<file path="config.mk">
export PLATFORM = ihp-sg13g2
export DESIGN_NAME = count_game_ctrl
export DESIGN_NICKNAME = d
export VERILOG_FILES = /design/src/rtl/count_game_ctrl.sv
export SDC_FILE = /design/constraint.sdc
export NUM_CORES = 1
export LEC_CHECK = 0
export BUFFER_PORTS_ARGS = -buffer_cell sg13g2_buf_2
export CAP_MARGIN = 20
export CORE_ASPECT_RATIO = 2
export CORE_UTILIZATION = 60
export DETAILED_ROUTE_END_ITERATION = 10
export GPL_ROUTABILITY_DRIVEN = 0
export PLACE_DENSITY = 0.94
export REMOVE_ABC_BUFFERS = 1
export SYNTH_ARGS = -nofsm -noshare
export SYNTH_HDL_FRONTEND = slang
export SYNTH_SLANG_ARGS = --single-unit
</file>
<file path="constraint.sdc">
create_clock -name clk -period 1.9 [get_ports clk]
set_input_delay 0.38 -clock clk [delete_from_list [all_inputs] [get_ports clk]]
set_output_delay 0.38 -clock clk [all_outputs]
set_load 0.005 [all_outputs]
</file>
<file path="src/rtl/count_game_ctrl.sv">
`default_nettype none
// ============================================================================
// Module   : count_game_ctrl
// Brief    : Counting-game round sequencer. It produces an LFSR target and
//            runs the show/answer/judge/result phases over ROUNDS rounds.
//            Define COUNT_GAME_TIMEOUT_EN to enable the answer timeout.
// Revision : 1.0 - initial release
// ============================================================================
module count_game_ctrl #(
    parameter int TICK_DIV     = 1000,
    parameter int SHOW_TICKS   = 3,
    parameter int ANSWER_TICKS = 10,
    parameter int RESULT_TICKS = 2,
    parameter int ROUNDS       = 3
) (
    input  logic       clk,
    input  logic       rst,
    input  logic       start,
    input  logic [6:0] sw,
    output logic [6:0] target,
    output logic       show,
    output logic [3:0] timer,
    output logic [2:0] round,
    output logic [3:0] score,
    output logic       ok,
    output logic       bad,
    output logic       beep,
    output logic       over,
    output logic [2:0] state
);
    localparam int                  c_tick_w       = $clog2(TICK_DIV);
    localparam logic [c_tick_w-1:0] c_tick_last    = c_tick_w'(TICK_DIV - 1);
    localparam logic [7:0]          c_show_last    = 8'(SHOW_TICKS - 1);
    localparam logic [7:0]          c_result_last  = 8'(RESULT_TICKS - 1);
    localparam logic [3:0]          c_answer_ticks = 4'(ANSWER_TICKS);
    localparam logic [2:0]          c_rounds       = 3'(ROUNDS);
    localparam logic [6:0]          c_lfsr_seed    = 7'h5A;

    typedef enum logic [2:0] {
        S_IDLE   = 3'd0,
        S_SHOW   = 3'd1,
        S_ANSWER = 3'd2,
        S_JUDGE  = 3'd3,
        S_RESULT = 3'd4,
        S_OVER   = 3'd5
    } state_t;

    state_t              r_state, w_state;
    logic                r_start_q;
    logic [6:0]          r_lfsr;
    logic [c_tick_w-1:0] r_tick_cnt;
    logic [7:0]          r_ph_cnt, w_ph_cnt;
    logic [6:0]          r_answer, w_answer;
    logic                r_timeout, w_timeout;
    logic [6:0]          r_target, w_target;
    logic                r_show;
    logic [3:0]          r_timer, w_timer;
    logic [2:0]          r_round, w_round;
    logic [3:0]          r_score, w_score;
    logic                r_ok, w_ok;
    logic                r_bad, w_bad;
    logic                r_beep, w_beep;
    logic                r_over, w_over;

    logic                w_st_e;
    logic                w_tick;
    logic [6:0]          w_new_target;

    // start_q resets high so a key held through reset never counts as a press
    assign w_st_e       = start & ~r_start_q;
    assign w_tick       = (r_tick_cnt == c_tick_last);
    assign w_new_target = {1'b0, r_lfsr[5:0]} + 7'd1;

    always_comb begin
        w_state   = r_state;
        w_ph_cnt  = r_ph_cnt;
        w_answer  = r_answer;
        w_timeout = r_timeout;
        w_target  = r_target;
        w_timer   = r_timer;
        w_round   = r_round;
        w_score   = r_score;
        w_ok      = r_ok;
        w_bad     = r_bad;
        w_beep    = r_beep;
        w_over    = r_over;

        if (w_tick) begin
            w_ph_cnt = r_ph_cnt + 8'd1;
        end

        unique case (r_state)
            S_IDLE: begin
                w_target = '0;
                w_timer  = '0;
                w_round  = '0;
                w_score  = '0;
                w_ok     = 1'b0;
                w_bad    = 1'b0;
                w_beep   = 1'b0;
                w_over   = 1'b0;
                if (w_st_e) begin
                    w_state  = S_SHOW;
                    w_round  = 3'd1;
                    w_target = w_new_target;
                end
            end
            S_SHOW: begin
                if (w_tick && (r_ph_cnt == c_show_last)) begin
                    w_state = S_ANSWER;
                    w_timer = c_answer_ticks;
                end
            end
            S_ANSWER: begin
`ifdef COUNT_GAME_TIMEOUT_EN
                if (w_tick && (r_timer != 4'd0)) begin
                    w_timer = r_timer - 4'd1;
                end
                // A press on the expiry tick still gets its answer judged
                if (w_st_e) begin
                    w_state   = S_JUDGE;
                    w_answer  = sw;
                    w_timeout = 1'b0;
                end else if (w_tick && (r_timer <= 4'd1)) begin
                    w_state   = S_JUDGE;
                    w_timeout = 1'b1;
                end
`else
                w_timer = c_answer_ticks;
                if (w_st_e) begin
                    w_state   = S_JUDGE;
                    w_answer  = sw;
                    w_timeout = 1'b0;
                end
`endif
            end
            S_JUDGE: begin
                w_state = S_RESULT;
                w_beep  = 1'b1;
                if ((r_answer == r_target) && !r_timeout) begin
                    w_ok = 1'b1;
                    if (r_score != 4'hF) begin
                        w_score = r_score + 4'd1;
                    end
                end else begin
                    w_bad = 1'b1;
                end
            end
            S_RESULT: begin
                if (w_tick) begin
                    w_beep = 1'b0;
                end
                if (w_tick && (r_ph_cnt == c_result_last)) begin
                    if (r_round == c_rounds) begin
                        w_state = S_OVER;
                        w_over  = 1'b1;
                    end else begin
                        w_state  = S_SHOW;
                        w_round  = r_round + 3'd1;
                        w_target = w_new_target;
                        w_ok     = 1'b0;
                        w_bad    = 1'b0;
                    end
                end
            end
            S_OVER: begin
                if (w_st_e) begin
                    w_state  = S_SHOW;
                    w_round  = 3'd1;
                    w_score  = '0;
                    w_target = w_new_target;
                    w_ok     = 1'b0;
                    w_bad    = 1'b0;
                    w_over   = 1'b0;
                end
            end
            default: begin
                w_state = S_IDLE;
            end
        endcase

        // Phases always start on a fresh tick boundary
        if (w_state != r_state) begin
            w_ph_cnt = '0;
        end
    end

    always_ff @(posedge clk) begin
        if (rst) begin
            r_state    <= S_IDLE;
            r_start_q  <= 1'b1;
            r_lfsr     <= c_lfsr_seed;
            r_tick_cnt <= '0;
            r_ph_cnt   <= '0;
            r_answer   <= '0;
            r_timeout  <= 1'b0;
            r_target   <= '0;
            r_show     <= 1'b0;
            r_timer    <= '0;
            r_round    <= '0;
            r_score    <= '0;
            r_ok       <= 1'b0;
            r_bad      <= 1'b0;
            r_beep     <= 1'b0;
            r_over     <= 1'b0;
        end else begin
            r_state    <= w_state;
            r_start_q  <= start;
            r_lfsr     <= {r_lfsr[5:0], r_lfsr[6] ^ r_lfsr[5]};
            r_tick_cnt <= (w_tick || (w_state != r_state)) ? '0
                                                           : r_tick_cnt + c_tick_w'(1);
            r_ph_cnt   <= w_ph_cnt;
            r_answer   <= w_answer;
            r_timeout  <= w_timeout;
            r_target   <= w_target;
            r_show     <= (w_state == S_SHOW);
            r_timer    <= w_timer;
            r_round    <= w_round;
            r_score    <= w_score;
            r_ok       <= w_ok;
            r_bad      <= w_bad;
            r_beep     <= w_beep;
            r_over     <= w_over;
        end
    end

    assign target = r_target;
    assign show   = r_show;
    assign timer  = r_timer;
    assign round  = r_round;
    assign score  = r_score;
    assign ok     = r_ok;
    assign bad    = r_bad;
    assign beep   = r_beep;
    assign over   = r_over;
    assign state  = r_state;

endmodule
`default_nettype wire

</file>
==> results.cfg, run 1 <==
[run_status]
status = completed

[detailed_routing]
detailedRoute.firstPassIterationCount = 4
routedLengthmetal2_um = 5616
ant_nets = 0
wire_per_inst_um = 22.53
drc = 0
drt_iter0_drc = 184
vias = 2451
wl_metal4_um = 769
wl_um = 9282
dr_wl_metal3_um = 2880
via_per_inst = 5.949

[critical_path]
path_max_fanout = 8
cp_cell_sequence = and3_2 > and4_2 > nand4_1 > a22oi_1 > buf_1 > nor3_1
max_stage_delay_ps = 260
reg2regPathDepth = 6
cp_data_required_time_ps = 2010
cp.arrival_ps = 1560
r2r-start = r_tick_cnt[0]
regToRegSetupSlack_ps = 440
cp_slowest_cell = and4_2
critPathTopFamily = simple AND/OR/NAND/NOR gates
start_kind = register
worstSetupPathType = reg -> reg
r2r-end = r_tick_cnt[8]
critPathBufInv = 1
crit_path_end_kind = register

[synthesis]
syn_area_mm2 = 0.005463
yosysWarnings = 1
synth-seq-cells = 56
synth.most_common_cell = dfrbpq_1
yosys.area.top_type = dfrbpq_1
synth.distinct_cells = 35
synth.top_cell.area_share_pct = 50.22
syn_inst = 315
synth_area_leaders = dfrbpq_1 (50%), mux2_1 (5.3%), nor3_1 (4.2%)
yosysSeqAreaShare_pct = 50.22
ys_top_cells_by_count = dfrbpq_1 (56), nor3_1 (25), nor2_1 (24), nor2b_1 (24), mux2_1 (16)
synthFlopType = dfrbpq_1
avgSynthCellArea_um2 = 17.34

[placement]
place_inst = 403
dp_slack_ps = 482.8
dpl_cell_area_mm2 = 0.006109
io_buffers = 33
dp_hpwl_um = 7523

[global_route]
grt_max_degree = 9
grt_pass1_vias = 2396
grt_pass1_wl_um = 15070
grt-ovfl-total = 0
antenna_found_initial = 0
grt_usage_pct = 7.918

[clock_tree]
cts_setup_buffers = 0
cts_tree = done
cts_resized = 0
clk_pin_slew_ps = 50
clock-root-buffer = buf_4
cts.sinks = 56
clkLatencyLatePin_ps = 230
ctsHoldBuffers = 0
clock_path_buffers = 2
numCtsBuffers = 9
htree_levels = 3

[sta]
fin_crit_ps = 1455
rsz0062_at_grt = false
max_slew_margin_pct = 88.60
setup_tns_ps = 0
fmax_mhz = 687.2
worst_slew_pin_slew_ps = 286.0
worst_slack_ps = 444.9
final-setup-viol-count = 0
finalCritPeriodShare_pct = 76.59
slew_viol_final = 0
drv_fanout = 0
finalHoldViolCount = 0
holdWs_ps = 295.4
skew_ps = 5.145

[cells_and_area]
fin_cells = 412
area_growth_pct = 14.21
nets = 424
n_fill_cell = 407
layout-drive-gt1-share_pct = 12.38
diodes = 0
final_util_pct = 70.18
fin_area_mm2 = 0.006240

[run]
drv_cap = 0

[worst_hold_path]
hold_depth = 2
hold_end = bad
min_path_type = reg -> reg
min_from = bad

[floorplan]
die_h_um = 169.9
dieArea_mm2 = 0.01742
nWellTaps = 0
ioPinCount = 36
die_w_um = 102.5
fp-row-count = 35
core_area_mm2 = 0.008891
initial_utilization_pct = 61.45

[power_and_ir_drop]
p_leak_nw = 197.3
power.total_mw = 2.120
p_per_area_mw_per_mm2 = 339.7
max-vdd-ir-drop_uv = 2781
where the power goes:
group | internal, mW | switching [mW] | total [mW]
Combinational | 0.0393 | 0.0578 | 0.0971
Clock | 0.175 | 0.226 | 0.401
Sequential | 1.61 | 0.0151 | 1.62
Total | 1.82 | 0.299 | 2.12
area by class of cell:
class / instances / area (µm²) / share of cell area [%]
Inverter: 13 / 70.76 / 1.134
Multi-Input combinational cell: 229 / 2473 / 39.63
Tie cell: 58 / 420.9 / 6.746
Clock buffer: 9 / 130.6 / 2.094
Sequential cell: 56 / 2743 / 43.97
Timing Repair Buffer: 47 / 401.0 / 6.426
per-layer routing:
metal   GRT usage [%]  part of all wire [%]
Metal2          24.79                    61
Metal3          8.787                    31
Metal4         0.5692                   8.3
Metal5              0                  0.16
state kept, by name, summed over array words and instances, names as in the netlist:
signal and cells:
round 3, show 1, target 7, bad 1, r_lfsr 7, r_answer 7, beep 1, r_tick_cnt 10
ok 1, r_ph_cnt 8, r_start_q 1, state 3, over 1, score 4, timer 1
how the worst max path moves through the flow:
| stage | startpoint | end | slack [ps] | cells past startpoint |
|---|---|---|---|---|
| floorplan | r_tick_cnt[0] | r_ph_cnt[0] | 500 | 5 |
| global placement | r_tick_cnt[0] | r_tick_cnt[7] | 530 | 6 |
| detailed placement | r_tick_cnt[0] | r_tick_cnt[8] | 480 | 6 |
| CTS | r_tick_cnt[0] | r_tick_cnt[8] | 450 | 6 |
| global route | r_tick_cnt[0] | r_tick_cnt[7] | 360 | 6 |
| finish | r_tick_cnt[0] | r_tick_cnt[8] | 440 | 6 |
cells in the final DEF, fill, tap and decap left out, types with 2 or more instances in the layout:
cell	n
a21o_1	3
a21oi_1	13
a22oi_1	2
and2_1	5
and3_2	2
and4_1	7
buf_1	14
buf_2	33
buf_4	9
dfrbpq_1	56
inv_1	13
mux2_1	16
nand2_1	14
nand2b_1	7
nand3_1	9
nand3b_1	4
nand4_1	10
nor2_1	24
nor2_2	2
nor2b_1	24
nor3_1	25
nor4_1	4
nor4_2	2
o21ai_1	12
or2_1	8
tiehi	56
tielo	2
xnor2_1	15
xor2_1	15
worst min-delay path, cell delays in order (launching register included):
cell and delay (ps):
dfrbpq_1 180, a21oi_1 50, nor3_1 30
logic make-up after synthesis:
kind of cell    synth area share (%)
compound gates                 5.512
xor+xnor                       7.971
buf+inv                        4.251
flops                          50.22
mux                            5.314
other cells                   0.2657
simple gates                   26.47
(Power assumes the default switching activity.)
==> run 2: changes to the inputs <==
ABC_AREA = 1   (was default)
CORE_UTILIZATION = 52   (was 60)
PLACE_DENSITY = 0.87   (was 0.94)
clock period = 1.3 ns   (was 1.9 ns; I/O delays follow)
==> results.cfg, run 2 <==
[power_and_ir_drop]
p_per_area_mw_per_mm2 = 518.9
max-vdd-ir-drop_uv = 17120
p_leak_nw = 225.1
power.total_mw = 3.504

[critical_path]
crit_path_end_kind = register
max_stage_delay_ps = 190
r2r-start = r_ph_cnt[5]
start_kind = register
cp.arrival_ps = 1430
regToRegSetupSlack_ps = -70
reg2regPathDepth = 13
cp_cell_sequence = nor2_2 > nand2_2 > buf_2 > nor3_2 > nand2_2 > buf_1 > buf_1 > nor2b_1 > nor2_1 > nor2b_2 > nand3_1 > buf_4 > nor2b_1
cp_slowest_cell = dfrbpq_2
r2r-end = r_tick_cnt[4]
cp_data_required_time_ps = 1360
path_max_fanout = 6
worstSetupPathType = reg -> reg

[cells_and_area]
final_common_cell = buf_1
largestRegisters = r_tick_cnt (10), r_ph_cnt (8)
top_register = r_tick_cnt
n_fill_cell = 471
nets = 515
layout_common_cells = buf_1 (59), tiehi (56), inv_1 (48)
area_growth_pct = 29.51
largest_reg_flops = 10
layout-drive-gt1-share_pct = 20.87
diodes = 0

[worst_hold_path]
min_path_type = reg -> reg
hold_end = round[2]
hold_depth = 2
min_from = round[2]

[clock_tree]
numCtsBuffers = 9
clkLatencyLatePin_ps = 180
clock_path_buffers = 2
htree_levels = 3
ctsHoldBuffers = 0
clock-root-buffer = buf_8
clk_pin_slew_ps = 30
cts.sinks = 56
cts_tree = done

[global_route]
grt_pass1_vias = 2501
grt_usage_pct = 7.786
grt-ovfl-total = 0
antenna_found_initial = 0
grt_pass1_wl_um = 15620
grt_max_degree = 9

[sta]
fmax_mhz = 728.5
worst_slack_ps = -72.76
max_slew_margin_pct = 91.81
drv_fanout = 0
finalCritPeriodShare_pct = 105.6
finalHoldViolCount = 0
slew_viol_final = 0
final-setup-viol-count = 20
rsz0062_at_grt = true
skew_ps = 3.034
worst_slew_pin_slew_ps = 205.3
fin_crit_ps = 1373

[floorplan]
die_h_um = 176.6
ioPinCount = 36
dieArea_mm2 = 0.01869
die_w_um = 105.8
initial_utilization_pct = 53.20
fp-row-count = 37
core_area_mm2 = 0.009801
nWellTaps = 0

[synthesis]
syn_area_mm2 = 0.005215
synth-seq-cells = 56
ys_top_cells_by_count = dfrbpq_1 (56), inv_1 (50), nor2_1 (42)
synthFlopType = dfrbpq_1
synth.distinct_cells = 28
synth.most_common_cell = dfrbpq_1
avgSynthCellArea_um2 = 15.11
yosysWarnings = 1
yosysSeqAreaShare_pct = 52.61
yosys.area.top_type = dfrbpq_1
synth.top_cell.area_share_pct = 52.61
synth_area_leaders = dfrbpq_1 (53%), xnor2_1 (6.1%), a21oi_1 (5.9%)
syn_inst = 345

[placement]
dp_slack_ps = -104.3
dp_hpwl_um = 7637
io_buffers = 33

[run_status]
violations = negative setup slack
status = finished with violations

[detailed_routing]
drt_iter0_drc = 216
detailedRoute.firstPassIterationCount = 4
ant_nets = 0
vias = 2711
drc = 0
via_per_inst = 5.390
wl_um = 10270
wire_per_inst_um = 20.41

[run]
drv_cap = 0
## run 2: cell type report
class                           count  area, µm²  share of cell area, %
Tie cell                           58      420.9                  6.233
Multi-Input combinational cell    226       2212                  32.75
Clock buffer                        9      212.3                  3.143
Timing Repair Buffer              103      863.7                  12.79
Inverter                           51      283.0                  4.191
Sequential cell                    56       2762                  40.89
## run 2: kinds of logic after synthesis
| group | count (synthesis) | share of synthesized area (%) |
|---|---|---|
| and+or+nand+nor | 141 | 22.55 |
| DFF | 56 | 52.61 |
| AOI/OAI and AO/OA | 62 | 10.99 |
| other | 2 | 0.2784 |
| xor gates and xnor gates | 23 | 6.402 |
| buffers and inverters | 61 | 7.168 |
## run 2: metal layers
layer | wire (µm) | up-vias | global-route usage (%)
Metal1 | - | 1392 | -
Metal2 | 6276 | 1198 | 23.93
Metal3 | 3169 | 117 | 8.654
Metal4 | 800 | 4 | 0.3049
Metal5 | 22 | - | 0
## run 2: through the flow
stage / setup TNS (ps) / hold slack [ps] / std cells / instance area, µm² / util [%]
5_1_grt: -4110 / 278.2 / 503 / 6753 / 68.90
4_1_cts: -359.8 / 282.3 / 494 / 6613 / 67.48
6_report: -813.1 / 282.1 / 503 / 6753 / 68.90
3_3_place_gp: 0 / 276.1 / 476 / 6254 / 63.81
2_1_floorplan: -154.6 / 257.6 / 391 / 5527 / -
3_5_place_dp: -1146 / 275.5 / 476 / 6254 / 63.81
## run 2: what timing repair did
item,4_1_cts,5_1_grt
pin swaps,12,19
resized for setup,20,23
setup endpoints to repair,25,36
setup buffers,9,10
## run 2: how the worst max path moves through the flow
| stage | startpoint | cells past startpoint | slack, ps | end |
|---|---|---|---|---|
| after global routing | r_ph_cnt[5] | 11 | -220 | r_tick_cnt[4] |
| after detailed placement | start | 11 | -100 | r_tick_cnt[1] |
| after CTS | r_tick_cnt[4] | 13 | -50 | target[5] |
| final | r_ph_cnt[5] | 13 | -70 | r_tick_cnt[4] |
| after floorplan | r_tick_cnt[0] | 10 | -20 | r_tick_cnt[0] |
| after global placement | state[0] | 9 | 1 | r_tick_cnt[5] |
## run 2: critical path: cells and delay by family (launching register included)
| family | cells | cell delay, ps |
|---|---|---|
| flip-flops | 1 | 190 |
| buffers and inverters | 4 | 360 |
| AND/OR/NAND/NOR | 9 | 700 |
## run 2: report_power, final
| group | total [mW] | switching (mW) | internal (mW) |
|---|---|---|---|
| registers | 2.39 | 0.0194 | 2.37 |
| clock network | 0.900 | 0.390 | 0.509 |
| logic | 0.211 | 0.127 | 0.0842 |
| total | 3.50 | 0.537 | 2.97 |
==> run 3: changes to the inputs <==
PLACE_DENSITY = 0.74   (was 0.87)
==> results.cfg, run 3 (same netlist as run 2, synthesis figures left out) <==
[sta]
max_slew_margin_pct = 91.87
finalCritPeriodShare_pct = 100.7
fin_crit_ps = 1309
worst_slack_ps = -8.896
fmax_mhz = 764.0
rsz0062_at_grt = true
slew_viol_final = 0
skew_ps = 2.346
final-setup-viol-count = 2
worst_slew_pin_slew_ps = 203.9
drv_fanout = 0
finalHoldViolCount = 0

[placement]
dpl_cell_area_mm2 = 0.006252
dp_hpwl_um = 7181
place_inst = 479
io_buffers = 33
dp_slack_ps = -26.98

[cells_and_area]
nets = 521
layout_common_cells = buf_1 (62), tiehi (56), dfrbpq_1 (51)
area_growth_pct = 30.03
top_register = r_tick_cnt
layout-drive-gt1-share_pct = 18.66
multi_input_area_mm2 = 0.002175
final_util_pct = 69.18
final_common_cell = buf_1
regArea_mm2 = 0.002752
largestRegisters = r_tick_cnt (10), r_ph_cnt (8)
n_fill_cell = 496
fin_cells = 509
fin_area_mm2 = 0.006780
diodes = 0
largest_reg_flops = 10

[floorplan]
fp-row-count = 37
die_h_um = 176.6
ioPinCount = 36
core_area_mm2 = 0.009801
die_w_um = 105.8
initial_utilization_pct = 53.20
dieArea_mm2 = 0.01869
nWellTaps = 0

[detailed_routing]
wire_per_inst_um = 18.40
wl_metal4_um = 420
dr_wl_metal3_um = 3222
vias = 2511
wl_um = 9367
drt_iter0_drc = 154
ant_nets = 0
via_per_inst = 4.933
drc = 0
detailedRoute.firstPassIterationCount = 4
routedLengthmetal2_um = 5724

[power_and_ir_drop]
p_per_area_mw_per_mm2 = 517.6
max-vdd-ir-drop_uv = 6830
p_leak_nw = 220.4

[global_route]
grt_pass1_vias = 2454
grt_pass1_wl_um = 15270
grt_max_degree = 9
use_metal3_pct = 9.230
grt-ovfl-total = 0
top_usage_layer = Metal2
grt_use_metal4_pct = 0.1524
grt_usage_pct = 7.478
antenna_found_initial = 0
metal2_usage_pct = 21.95

[worst_hold_path]
min_from = start
hold_depth = 3
hold_end = r_start_q
min_path_type = in -> reg

[critical_path]
r2r-end = r_tick_cnt[7]
crit_path_end_kind = register
r2r-start = r_tick_cnt[1]
start_kind = register
path_max_fanout = 5
cp.arrival_ps = 1360
regToRegSetupSlack_ps = -9
reg2regPathDepth = 11
cp_data_required_time_ps = 1360
worstSetupPathType = reg -> reg

[clock_tree]
clk_pin_slew_ps = 30
numCtsBuffers = 9
clkLatencyLatePin_ps = 180
cts_tree = done
cts.sinks = 56
htree_levels = 3
clock-root-buffer = buf_8
clock_path_buffers = 2

[run_status]
status = finished with violations
violations = negative setup slack

[run]
drv_cap = 0
## run 3: changes by cell type in the layout (fill, tap and decap cells not counted), sizes merged
cell  change
buf       +6
## run 3: how the worst max path moves through the flow
stage | end | start | slack (ps) | cells after the start
after global placement | r_ph_cnt[7] | r_ph_cnt[7] | 40 | 10
after global routing | r_tick_cnt[7] | r_tick_cnt[1] | -120 | 11
final | r_tick_cnt[7] | r_tick_cnt[1] | -9 | 11
after floorplan | r_tick_cnt[0] | r_tick_cnt[0] | -20 | 10
after CTS | r_tick_cnt[7] | r_tick_cnt[0] | -3 | 11
after detailed placement | r_tick_cnt[7] | start | -30 | 11
## run 3: stage by stage
step	hold slack (ps)	TNS, ps	power (mW)
2_1_floorplan	257.6	-154.6	2.516
3_3_place_gp	273.0	0	2.592
3_5_place_dp	278.6	-115.4	2.598
4_1_cts	254.7	-3.085	3.513
5_1_grt	265.6	-2113	3.625
6_report	268.9	-11.69	3.509
## run 3: layout make-up
type / instances / area share [%]
inverter: 51 / 4.201
multi-input combinational: 226 / 32.08
clock buffer: 9 / 3.131
timing repair buffer: 109 / 13.78
sequential: 56 / 40.59
tie: 58 / 6.208
## run 3: power by group
part	internal, mW	total [mW]	switching [mW]
clock	0.509	0.900	0.391
combinational	0.0935	0.219	0.126
sequential	2.37	2.39	0.0176
total	2.98	3.51	0.534
## run 3: metal layers
metal | vias up | part of all wire (%)
Metal5 | - | 0
Metal4 | 0 | 4.5
Metal3 | 62 | 34
Metal2 | 1040 | 61
Metal1 | 1409 | -
## run 3: critical path, cell delays in order, from the launching register on
cell and delay (ps):
dfrbpq_2 190, nand2_2 70, nor2b_2 70, nand2_2 50, nor2_2 100, buf_1 100
nand3_1 70, nand3_1 90, xnor2_1 110, nand3_1 150, buf_2 140, nor2b_1 60
## run 3: what timing repair did
action,CTS,global route
endpoints found under the hold margin,0,0
gates resized for setup,10,29
endpoints found under the setup margin,10,37
hold buffers,0,0
setup buffers,14,9
pin swaps,8,17
